`config.mk`:
```
export PLATFORM = asap7
export DESIGN_NAME = larpix_config_responder
export DESIGN_NICKNAME = d
export VERILOG_FILES = /design/src/rtl/larpix_config_responder.sv
export SDC_FILE = /design/constraint.sdc
export NUM_CORES = 1
export LEC_CHECK = 0
export BUFFER_PORTS_ARGS = -buffer_cell BUFx4_ASAP7_75t_R
export CORE_MARGIN = 1
export CORE_UTILIZATION = 58
export CORNER = BC
export CTS_CLUSTER_DIAMETER = 40
export DETAILED_ROUTE_END_ITERATION = 8
export GPL_ROUTABILITY_DRIVEN = 0
export PLACE_DENSITY = 0.95
export SYNTH_ARGS = -nofsm -noshare
export SYNTH_HDL_FRONTEND = slang
export SYNTH_SLANG_ARGS = --single-unit
```
`constraint.sdc`:
```
# times in ps, capacitances in fF
create_clock -name clk -period 610 [get_ports clk]
set_clock_uncertainty 15 [all_clocks]
set_input_delay 91.5 -clock clk [delete_from_list [all_inputs] [get_ports clk]]
set_output_delay 91.5 -clock clk [all_outputs]
set_load 2 [all_outputs]
```
`src/rtl/larpix_config_responder.sv`:
```
// Chip-side config responder: unloads words from the chip UART RX, applies config writes to the
// register map, and answers config reads with an odd-parity reply loaded into the chip UART TX.
module larpix_config_responder #(
    parameter int          WIDTH     = 64,
    parameter int          REGADDR   = 8,
    parameter logic [7:0]  GLOBAL_ID = 8'd255,
    parameter logic [31:0] MAGIC     = 32'h89504E47,
    parameter int          CNTW      = 16
) (
    input  logic               clk,
    input  logic               reset,
    input  logic [7:0]         chip_id,
    input  logic [WIDTH-2:0]   rx_data,
    input  logic               rx_parity_error,
    input  logic               rx_empty,
    output logic               uld_rx_data,
    output logic               regmap_we,
    output logic [REGADDR-1:0] regmap_addr,
    output logic [7:0]         regmap_wdata,
    input  logic [7:0]         regmap_rdata,
    output logic [WIDTH-1:0]   tx_data,
    output logic               ld_tx_data,
    input  logic               tx_busy,
    output logic [CNTW-1:0]    rx_count,
    output logic [CNTW-1:0]    drop_count
);

    typedef enum logic [2:0] {IDLE, CAPTURE, PARSE, WRITE, READ, BUILD, SEND} state_t;

    state_t state, next_state;

    logic [1:0]  pkt_declare;
    logic [7:0]  pkt_chip;
    logic [7:0]  pkt_addr;
    logic [7:0]  pkt_data;
    logic [31:0] pkt_magic;
    logic        pkt_perr;
    logic [7:0]  chip_id_q;

    logic               accept;
    logic               uld_d, we_d, ld_d, drop_inc;
    logic [REGADDR-1:0] addr_d;
    logic [7:0]         wdata_d;
    logic [WIDTH-1:0]   tx_d;
    logic [WIDTH-2:0]   reply_body;

    // Marker and spare bits are carried on the link but play no part in the decode.
    logic unused_rx_bits;
    assign unused_rx_bits = ^rx_data[62:58];

    assign accept = !pkt_perr && pkt_declare[1] && (pkt_magic == MAGIC) &&
                    ((pkt_chip == chip_id_q) || (pkt_chip == GLOBAL_ID));

    // The reply always carries the local ID, even when the request was a broadcast.
    assign reply_body = {1'b1, 4'b0000, MAGIC, regmap_rdata, pkt_addr, chip_id_q, 2'b11};

    always_ff @(posedge clk) begin
        if (reset) state <= IDLE;
        else       state <= next_state;
    end

    always_comb begin
        next_state = state;
        case (state)
            IDLE:    if (!rx_empty) next_state = CAPTURE;
            CAPTURE: next_state = PARSE;
            PARSE:   if (!accept)           next_state = IDLE;
                     else if (pkt_declare[0]) next_state = READ;
                     else                   next_state = WRITE;
            WRITE:   next_state = IDLE;
            READ:    next_state = BUILD;
            BUILD:   next_state = SEND;
            SEND:    if (!tx_busy) next_state = IDLE;
            default: next_state = IDLE;
        endcase
    end

    // Next values for the registered outputs; addr/wdata are set up one clock ahead of use.
    always_comb begin
        uld_d    = (state == IDLE) && !rx_empty;
        we_d     = (state == WRITE);
        ld_d     = (state == SEND) && !tx_busy;
        drop_inc = (state == PARSE) && !accept;
        addr_d   = regmap_addr;
        wdata_d  = regmap_wdata;
        tx_d     = tx_data;
        if (state == PARSE && accept) begin
            addr_d = pkt_addr;
            if (!pkt_declare[0]) wdata_d = pkt_data;
        end
        if (state == BUILD) tx_d = {~^reply_body, reply_body};
    end

    always_ff @(posedge clk) begin
        if (reset) begin
            uld_rx_data  <= 1'b0;
            regmap_we    <= 1'b0;
            regmap_addr  <= '0;
            regmap_wdata <= '0;
            tx_data      <= '0;
            ld_tx_data   <= 1'b0;
            rx_count     <= '0;
            drop_count   <= '0;
            pkt_declare  <= '0;
            pkt_chip     <= '0;
            pkt_addr     <= '0;
            pkt_data     <= '0;
            pkt_magic    <= '0;
            pkt_perr     <= 1'b0;
            chip_id_q    <= '0;
        end else begin
            uld_rx_data  <= uld_d;
            regmap_we    <= we_d;
            regmap_addr  <= addr_d;
            regmap_wdata <= wdata_d;
            tx_data      <= tx_d;
            ld_tx_data   <= ld_d;
            if (state == CAPTURE) begin
                pkt_declare <= rx_data[1:0];
                pkt_chip    <= rx_data[9:2];
                pkt_addr    <= rx_data[17:10];
                pkt_data    <= rx_data[25:18];
                pkt_magic   <= rx_data[57:26];
                pkt_perr    <= rx_parity_error;
                chip_id_q   <= chip_id;
                rx_count    <= rx_count + CNTW'(1);
            end
            if (drop_inc && (drop_count != {CNTW{1'b1}}))
                drop_count <= drop_count + CNTW'(1);
        end
    end

endmodule

```
Word-level counts from Yosys, hierarchy flattened --
Index checks and enable logic that the tools add are counted.
Word-level totals: flip-flop bits (word level) 162, input bits 84, logic and storage cells 53, output and inout port bits 115
Operators by class: reductions and logical operators 17, add/subtract/negate cells 2, equality and inequality tests 12, muxes and demuxes 5, bitwise gates (word level) 1
Operator list (number):
- 63-bit XNOR reduction | 1
- 16-bit by 1-bit adder with 16-bit output (second input constant) | 2
- 32-bit == test (second input constant) | 1
- 3-bit one-hot mux with 6 select lines | 1
- 16-bit inequality test (second input constant) | 1
- 3-bit 2-to-1 mux | 4
- 3-bit == test (second input constant) | 3
- 8-bit == test | 1
- 8-bit == test (second input constant) | 1
- 1-bit logical AND | 8
- 3-bit by 2-bit == test with 1-bit output (second input constant) | 2
- 1-bit zero test | 4
- 2-bit inequality test (second input constant) | 2
- 2-bit AND reduction | 2
- 3-bit by 1-bit == test with 1-bit output (second input constant) | 1
- 3-bit zero test | 1
- 1-bit logical OR | 1
- 1-bit NOT | 1

Logic depth before layout (Yosys ltp) --
Gate-level depths: netlist of the first run.
word-level depth 7, gate-level depth with buffers 8, depth with buffers taken out 6

Least setup slack after synthesis of the first run --
Ideal clock, no wire load.
kind reg-to-reg, start point register state[2], end point register rx_count[9], setup slack 363.9 ps, required time 580.1 ps, library setup time 14.9 ps, buffers on the path 1, period minus slack after synthesis 246.1 ps, stages on the path, launching flop included 8, arrival 216.2 ps, cells stage by stage DFFHQNx1 > INVx1 > OR4x1 > OR4x1 > BUFx3 > OR4x1 > XNOR2x1 > AND2x4
Between the ends: word-level cells in the longest chain between the ends 1
RTL lines:
- start, declared | RTL line 30 | state_t state, next_state;
- start signal, assigned | RTL line 59 | else state <= next_state;
- 3-bit by 1-bit == test with 1-bit output | RTL line 118 | if (state == CAPTURE) begin
- end signal, assigned | RTL line 126 | rx_count <= rx_count + CNTW'(1);
- end, declared | RTL line 24 | output logic [CNTW-1:0] rx_count,
Every way passes these cells. A chain may end at the register's enable or synchronous reset.

Final worst setup path of the first run --
start point register state[2], end point register pkt_addr[6]
Between the ends: word-level cells in the longest chain between the ends 1
RTL lines:
- 3-bit by 1-bit == test with 1-bit output | RTL line 118
- end signal, assigned | RTL line 121 | pkt_addr <= rx_data[17:10];
- end, declared | RTL line 34 | logic [7:0] pkt_addr;
Every way passes these cells.

==> results of run 1 <==
cell families after synthesis:
| group | Yosys count | share of synthesized area [%] |
|---|---|---|
| AO/OA/AOI/OAI | 141 | 16.4 |
| XOR/XNOR | 36 | 5.94 |
| buffers and inverters | 187 | 11.1 |
| flip-flops | 147 | 43.9 |
| other | 1 | 0.0447 |
| AND/OR/NAND/NOR | 239 | 22.7 |
critical path, stage by stage, from the launching register on:
cell and delay (ps):
DFFHQNx1 54, INVx1 27, OR3x4 53, BUFx16f 23, BUFx16f 42, NAND2x1 19
OA211x2 22
state kept, by name (all words and copies together), names as in the netlist:
signal	flops
regmap_wdata	8
tx_data	26
pkt_data	8
pkt_addr	8
pkt_magic	32
chip_id_q	8
uld_rx_data	1
pkt_declare	2
ld_tx_data	1
rx_count	16
drop_count	16
regmap_addr	8
pkt_perr	1
pkt_chip	8
regmap_we	1
state	3
metrics by stage:
stage	instance area [µm²]	worst slack, ps	hold slack (ps)	util, %	std cells
global placement	113	296	23.5	68.8	953
detailed placement	113	296	24.2	68.8	953
CTS	119	317	24.4	72.4	985
global route	119	304	26.9	72.8	987
floorplan	98.7	364	22.2	-	773
finish	119	281	24.5	72.8	987
routing by layer:
layer / vias up / track usage (%) / routed length, µm
M7: - / 0 / 0
M2: 3514 / 20.5 / 648
M5: 0 / 3.82 / 88
M3: 393 / 19.1 / 885
M4: 118 / 4.37 / 201
M6: 0 / 0 / 0
M1: 2688 / - / -
final cells by class:
type	instances	area, µm²
timing repair buffer	173	18.1
tap	94	2.74
multi-input combinational	416	44.0
sequential	147	42.9
clock inverter	7	0.627
inverter	102	4.51
clock buffer	25	5.29
tie	23	1.01
fill	771	44.6
cell usage in the layout, fill, tap and decap left out, drive strengths merged:
cell type,synthesis,routed
INV,102,109
OA21,4,4
XNOR2,26,26
OR3,14,14
NOR2,17,17
OA211,101,101
AO21,24,24
AOI21,2,2
OR5,5,5
AND4,18,18
AND5,3,3
OA31,1,1
OAI21,4,4
OR2,3,3
NAND2,121,121
OR4,13,13
TIELO,1,23
BUF,85,198
AND3,31,31
NAND3,2,2
AND2,12,12
OAI22,1,1
DFFHQN,147,147
AOI211,3,3
XOR2,10,10
OA22,1,1
power breakdown:
part	switching, mW	internal (mW)
clock network	0.151	0.250
registers	0.0262	0.403
logic	0.0698	0.104
final timing paths:
kind,startpoint,depth (start not counted),end
max,state[2]$_SDFFE_PP0P_,6,pkt_addr[6]$_SDFFE_PP0P_
min,drop_count[8]$_SDFFE_PP0P_,1,drop_count[8]$_SDFFE_PP0P_
max reg2reg,state[2]$_SDFFE_PP0P_,6,pkt_addr[6]$_SDFFE_PP0P_
min reg2reg,drop_count[8]$_SDFFE_PP0P_,1,drop_count[8]$_SDFFE_PP0P_
==> key figures, run 1 <==
Clock network
  – Buffer count from post-CTS setup fixing: 0
  – # resized after CTS: 0
  – CTS tree: done
  – Reg clk slew, reported paths: about 11 ps
  – Maximum clock path buffer count: 2
  – Clock Latency Late Sink: around 65 ps
  – Hold buffer count at cts: 0
  – Sink Count: roughly 150
  – CTS Buf Count: 17
  – H-Tree Depth: 4
  – CTS root buf: BUFx4

Worst setup path
  – Data arrival, critical path: 367 ps
  – CP Max Fanout: 67
  – Reg2reg setup slack: between 200 and 300 ps
  – Crit path capture type: flip-flop
  – Required @ worst endpoint: 647 ps
  – Setup CP Type: flip-flop to flip-flop
  – CP Launch Type: flip-flop

Global routing
  – Tot GR Track Use: 9.74%
  – Global-route wire length before repair: just under 3000 µm
  – Number of global-route vias before repair: around 6,300
  – Largest net degree at the start of global routing: between 100 and 150
  – Grt total ovfl: 0

Timing
  – Relative slew slack: 27.7%
  – Fmax: approximately 3000 MHz
  – Slew Limit Fails: 0
  – Crit share post-route: a little over half
  – RSZ-0062 raised after global routing: no
  – Worst-Margin Slew: between 200 and 250 ps
  – Setup TNS: 0 ps
  – Endpoints failing hold: 0
  – Crit path time final: about 330 ps
  – Final setup fails: 0

Route
  – Final WL: 1820 µm
  – Routed Antenna Nets: 0
  – First-pass iteration count of the detailed router: 4
  – Total number of vias: about 6,700
  – Via density per instance: between 6 and 7
  – Avg WL per Cell: between 1.5 and 2 µm
  – DRC: 0
  – Detailed router's first-iteration violation count: between 150 and 200

Floorplan
  – # IOs: 199
  – Core Rows: 47
  – Die Width: between 10 and 15 µm
  – Die ar.: roughly 220 µm²
  – Chip Height: around 15 µm
  – Placeable Area: between 150 and 200 µm²
  – Initial Utilization: 59.7%

Power and ir drop
  – Max rail drop VDD: roughly 3.6 mV
  – Pwr Density: between 8000 and 9000 nW/µm²
  – Leakage power figure: between 80 and 90 nW
  – Design Power: around 1.0 mW

Synth
  – Synth top area share: 43.9%
  – FFs w/ async S/R, synth: 0%
  – Synth top cells by count: DFFHQNx1 (147), NAND2x1 (121), INVx1 (101), OA211x2 (101), BUFx2 (79)
  – Seq/Total Area, Yosys: 43.9%
  – Distinct cells, synth: 34
  – Post-synth top area cell: DFFHQNx1
  – Most common cell in the netlist: DFFHQNx1
  – Register bit total from synthesis: about 150
  – Synth area leaders: DFFHQNx1 (44%), OA211x2 (12%), NAND2x1 (11%)
  – Mapped Cells: about 750
  – Post-synthesis cell area: between 90 and 100 µm²
  – Mean Syn Cell Area: between 0.1 and 0.15 µm²
  – Primary FF master, synth: DFFHQNx1
  – Synth warnings: 1

Job
  – Max_cap viols: 0

Run status
  – Status: completed

Final layout
  – Antenna fix cells: 0
  – Fraction of layout cells with a size suffix above 1: between 40% and 50%
  – Area added between synthesis and finish: 22.0%
  – Total Nets Final: between 900 and 1,000

Worst hold path
  – Worst hold path type: flip-flop to flip-flop

Placed design
  – Dpl hpwl: 1310 µm
  – I/O Buffers: 170
Note: power is estimated with default switching activity, not from simulation.
==> run 2: changes to the inputs <==
Settings changed: CORE_UTILIZATION 58 to 49, PLACE_DENSITY 0.95 to 0.88.
Clock period 610 ps to 285 ps, I/O delays scaled along.
==> run 2 against run 1 <==
  * Clock-buffer cell count increased by 3
  * Highest routed layer unchanged
  * Largest cell class unchanged
  * Die area increased by 16%
  * Combinational power increased by 130%
==> key figures, run 2 (synthesized netlist as in run 1, its figures left out) <==
Final layout
  – Register Area: 42.9 µm²
  – Antenna fix cells: 0
  – Top reg by flops: pkt_magic
  – Total Nets Final: roughly 1,100
  – Largest registers: pkt_magic (32), tx_data (26)
  – Area added between synthesis and finish: 30.4%
  – Commonest non-fill, non-tap cell in the layout: BUFx4
  – Fillers: 856
  – Area of the multi-input gates: approximately 44 µm²
  – Commonest cells after routing, fill and taps aside: BUFx4 (171), DFFHQNx1 (147), NAND2x1 (121), OA211x2 (101), INVx1 (100)
  – Fraction of layout cells with a size suffix above 1: between 40 and 50%
  – Fin cells: between 1,000 and 1,500
  – Largest register FFs: 32

Job
  – Max_cap viols: 0

Global routing
  – Largest net degree at the start of global routing: 42
  – Global-route wire length before repair: 3250 µm
  – Tot GR Track Use: 9.45%
  – Grt total ovfl: 0
  – Number of global-route vias before repair: ~6,900

Timing
  – Endpoints failing hold: 0
  – RSZ-0062 raised after global routing: no
  – Crit share post-route: between 90 and 100%
  – Slew Limit Fails: 0
  – Final setup fails: 0
  – Worst-Margin Slew: around 110 ps
  – Fmax: approximately 3700 MHz
  – Crit path time final: 268 ps
  – Relative slew slack: roughly two thirds
  – Setup TNS: 0 ps
  – Hold Slack: between 2 and 2.5 ps

Worst setup path
  – R2R Path End: regmap_wdata[0]$_SDFFE_PP0P_
  – Cell family with most CP delay: simple AND/OR/NAND/NOR gates
  – Buf/Inv on CP: 0
  – Crit path capture type: flip-flop
  – Required @ worst endpoint: 327 ps
  – Crit-path cells: XOR2x2 -> OR4x1 -> OAI22x1 -> AND5x2 -> NAND2x1 -> AO21x1
  – Reg2reg setup slack: around 17 ps
  – Reg-to-Reg Start: chip_id_q[7]$_SDFFE_PP0P_
  – Setup CP Type: flip-flop to flip-flop
  – Delay of the slowest cell on the worst path: 51 ps
  – Reg2Reg Depth: 6
  – CP Max Fanout: 26
  – CP Launch Type: flip-flop
  – Slowest CP cell: DFFHQNx1
  – Data arrival, critical path: 310 ps

Clock network
  – CTS Buf Count: 17
  – Maximum clock path buffer count: 2
  – Hold buffer count at cts: just under 80
  – Reg clk slew, reported paths: approximately 12 ps
  – Clock Latency Late Sink: approximately 62 ps
  – Buffer count from post-CTS setup fixing: 0
  – CTS root buf: BUFx4
  – CTS tree: done
  – Sink Count: about 150
  – # resized after CTS: 0
  – H-Tree Depth: 4

Worst hold path
  – Worst hold path type: primary input to flip-flop
  – Hold Path Depth: 3
  – Min-delay src: reset
  – Worst hold path endpoint: drop_count[14]$_SDFFE_PP0P_

Placed design
  – Placed insts: 979
  – Dpl hpwl: between 1000 and 1500 µm
  – I/O Buffers: 170

Power and ir drop
  – Cell-internal power: roughly 1.6 mW
  – Clock power frac: approximately two fifths
  – Max rail drop VDD: 6.41 mV
  – Switch share: 24.4%
  – Reg power frac: 42.3%
  – Leakage power figure: approximately 87 nW
  – Switch Pwr: 0.529 mW
  – Combinational share of power: approximately a fifth
  – Design Power: around 2.2 mW
  – Pwr Density: about 17,000 nW/µm²

Route
  – Avg WL per Cell: 1.87 µm
  – M3 Wirelength: 1050 µm
  – Uppermost layer routed: M5
  – Routed Antenna Nets: 0
  – WL M2: around 750 µm
  – Final WL: 2080 µm
  – M4 routed WL: around 180 µm
  – Total number of vias: between 7,000 and 8,000
  – DRC: 0
  – Detailed router's first-iteration violation count: 246
  – Via density per instance: approximately 6.5
  – First-pass iteration count of the detailed router: 3

Run status
  – Status: completed

Floorplan
  – Die Width: approximately 16 µm
  – Placeable Area: between 150 and 200 µm²
  – Initial Utilization: about 49%
  – Die ar.: roughly 260 µm²
  – Chip Height: 16.1 µm
  – Core Rows: 52
  – # IOs: 199
## run 2: changes by cell type in the layout (fill, tap and decap cells not counted), sizes merged
cell / change
BUF: +114
INV: -3
## run 2: power groups by stage
stage | Combinational (mW) | Sequential (mW) | Clock (mW)
4_1_cts | 0.397 | 0.916 | 0.849
5_1_grt | 0.423 | 0.918 | 0.876
6_report | 0.407 | 0.915 | 0.844
3_3_place_gp | 0.370 | 0.938 | 0
3_5_place_dp | 0.372 | 0.939 | 0
2_1_floorplan | 0.319 | 0.931 | 0
## run 2: worst max path at each step
stage	cells past startpoint	slack, ps	start	end
after global routing	6	6	chip_id_q[7]$_SDFFE_PP0P_	regmap_wdata[1]$_SDFFE_PP0P_
after CTS	6	17	chip_id_q[7]$_SDFFE_PP0P_	regmap_wdata[3]$_SDFFE_PP0P_
after detailed placement	6	14	chip_id_q[7]$_SDFFE_PP0P_	regmap_wdata[7]$_SDFFE_PP0P_
after floorplan	7	39	state[2]$_SDFFE_PP0P_	rx_count[9]$_SDFFE_PP0P_
after global placement	6	18	chip_id_q[7]$_SDFFE_PP0P_	regmap_wdata[3]$_SDFFE_PP0P_
final	6	17	chip_id_q[7]$_SDFFE_PP0P_	regmap_wdata[0]$_SDFFE_PP0P_
## run 2: through the flow
stage          setup WS (ps)  area, µm²  util (%)
5_1_grt                 5.91        127      64.4
2_1_floorplan           38.9       98.7         -
4_1_cts                 17.5        126      63.7
6_report                16.9        127      64.4
3_3_place_gp            17.6        115      57.9
3_5_place_dp            14.4        115      57.9
## run 2: cell type report
cell class	count	area share [%]
clock buffer	28	4.30
clock inverter	4	0.229
inverter	102	3.54
multi-input combinational	416	34.6
sequential	147	33.6
tap	104	2.38
tie	23	0.789
timing repair buffer	284	20.6
## run 2: worst reg2reg max path, stage by stage (launching register included)
cell and delay, ps:
DFFHQNx1 51, XOR2x2 28, OR4x1 30, OAI22x1 12, AND5x2 50, NAND2x1 51
AO21x1 27
## run 2: metal layers
layer  vias to the layer above  track usage, %
M1                        2910               -
M2                        3770            19.9
M3                         411            19.3
M4                         124            3.33
M5                           0            3.49
M6                           0               0
M7                           -               0
==> run 3: changes to the inputs <==
Settings changed: PLACE_DENSITY 0.88 to 0.78.
==> run 3 against run 2 <==
  * First-iteration DRC count shrank 4.1%
  * Non-clock buffer count decreased by 1
  * Combinational power about the same
  * Sequential share of layout area about the same
  * Routed wire length down 6.3%
  * Fmax rose by 3.3%
  * Via count is 1.9% lower
  * Highest routed layer unchanged
  * Largest power group unchanged
  * Setup slack gained 8.6 ps
==> key figures, run 3 (synthesized netlist as in run 1, its figures left out) <==
Run status
  – Status: completed

Floorplan
  – Initial Utilization: between 40% and 50%
  – Die Width: 16.1 µm
  – Chip Height: around 16 µm
  – Die ar.: 260 µm²
  – Core Rows: between 50 and 60
  – # IOs: roughly 200
  – Placeable Area: around 200 µm²

Final layout
  – Antenna fix cells: 0
  – Top reg by flops: pkt_magic
  – Fraction of layout cells with a size suffix above 1: a little under half
  – Largest register FFs: 32
  – Commonest non-fill, non-tap cell in the layout: BUFx4
  – Fin cells: 1,107
  – Fillers: 942
  – Largest registers: pkt_magic (32), tx_data (26)
  – Area added between synthesis and finish: 30.5%
  – Final cell area excluding filler cells: around 130 µm²
  – Core Util, Final: 64.5%
  – Total Nets Final: around 1,100
  – Commonest cells after routing, fill and taps aside: BUFx4 (171), DFFHQNx1 (147), NAND2x1 (121), OA211x2 (101), INVx1 (100)

Route
  – Detailed router's first-iteration violation count: 236
  – Via density per instance: 6.39
  – Total number of vias: around 7,000
  – Avg WL per Cell: roughly 1.8 µm
  – First-pass iteration count of the detailed router: 3
  – Routed Antenna Nets: 0
  – Final WL: a little under 2000 µm
  – DRC: 0

Worst setup path
  – CP Launch Type: flip-flop
  – Crit path capture type: flip-flop
  – Setup CP Type: flip-flop to flip-flop
  – CP Max Fanout: 13
  – Data arrival, critical path: 302 ps
  – Required @ worst endpoint: around 330 ps

Timing
  – Hold Slack: between 3 and 4 ps
  – Crit path time final: ~260 ps
  – Final setup fails: 0
  – Setup TNS: 0 ps
  – Fmax: approximately 3900 MHz
  – Endpoints failing hold: 0
  – RSZ-0062 raised after global routing: no
  – Relative slew slack: between 60% and 70%
  – Worst-Margin Slew: approximately 110 ps
  – Slew Limit Fails: 0
  – Crit share post-route: about nine tenths

Clock network
  – CTS Buf Count: 17
  – Reg clk slew, reported paths: 12 ps
  – H-Tree Depth: 4
  – Clock Latency Late Sink: 62 ps
  – CTS root buf: BUFx4
  – CTS tree: done
  – Maximum clock path buffer count: 2
  – Sink Count: around 150
  – Buffer count from post-CTS setup fixing: 0

Placed design
  – Dpl cell area: about 110 µm²
  – Dpl hpwl: between 1000 and 1500 µm
  – I/O Buffers: 170
  – Placed insts: 980

Global routing
  – Largest net degree at the start of global routing: 36
  – Tot GR Track Use: 9.01%
  – Number of global-route vias before repair: ~6,700
  – Grt total ovfl: 0
  – Global-route wire length before repair: between 3000 and 4000 µm

Worst hold path
  – Worst hold path type: primary input to flip-flop

Power and ir drop
  – Pwr Density: 16,900 nW/µm²
  – Leakage power figure: just under 90 nW
  – Max rail drop VDD: 5.69 mV

Job
  – Max_cap viols: 0
==> run 3: cell type report <==
cell class,count,area [µm²],area share (%)
flip-flops and latches,147,42.9,33.6
well taps,104,3.03,2.38
inverters,102,4.51,3.53
tie cells,23,1.01,0.789
clock inverters,8,0.714,0.560
multi-input cells,416,44.0,34.5
clock buffers,24,4.97,3.90
repair buffers,283,26.4,20.7
==> run 3: metal layers <==
metal / global-route usage (%) / share of wire [%] / wire (µm)
M2: 20.1 / 39 / 766
M3: 17.1 / 46 / 904
M6: 0 / 0 / 0
M4: 3.56 / 8.9 / 174
M5: 3.61 / 5.1 / 100
M7: 0 / 0 / 0
==> run 3: final timing paths <==
path | cells past startpoint | endpoint | slack, ps | startpoint
worst min-delay path | 3 | pkt_magic[28]$_SDFFE_PP0P_ | 3 | rx_data[54]
worst max register to register | 6 | drop_count[10]$_SDFFE_PP0P_ | 25 | drop_count[1]$_SDFFE_PP0P_
worst min register to register | 1 | drop_count[8]$_SDFFE_PP0P_ | 25 | drop_count[8]$_SDFFE_PP0P_
worst max-delay path | 6 | drop_count[10]$_SDFFE_PP0P_ | 25 | drop_count[1]$_SDFFE_PP0P_
==> run 3: timing repair <==
action                                 CTS  global route
hold buffers                            78            17
endpoints found under the hold margin   81            17
resized for setup                        0             0
==> run 3: through the flow <==
| stage | worst slack [ps] | power (mW) |
|---|---|---|
| floorplan | 38.9 | 1.25 |
| global placement | 25.8 | 1.31 |
| detailed placement | 23.1 | 1.31 |
| CTS | 26.3 | 2.15 |
| global route | 20.7 | 2.20 |
| finish | 25.5 | 2.15 |
==> run 3: where the power goes <==
part / leakage, nW / internal [mW] / switching, mW
Sequential: 24.1 / 0.862 / 0.0535
Combinational: 57.4 / 0.244 / 0.161
Clock: 5.29 / 0.506 / 0.324
Total: 86.8 / 1.61 / 0.539
==> run 3: worst max-delay path, stage by stage (launching register included) <==
cell	delay [ps]
DFFHQNx1	42
OR5x1	35
OR3x1	26
OR5x1	61
AND5x1	36
AO21x1	15
OA211x2	25
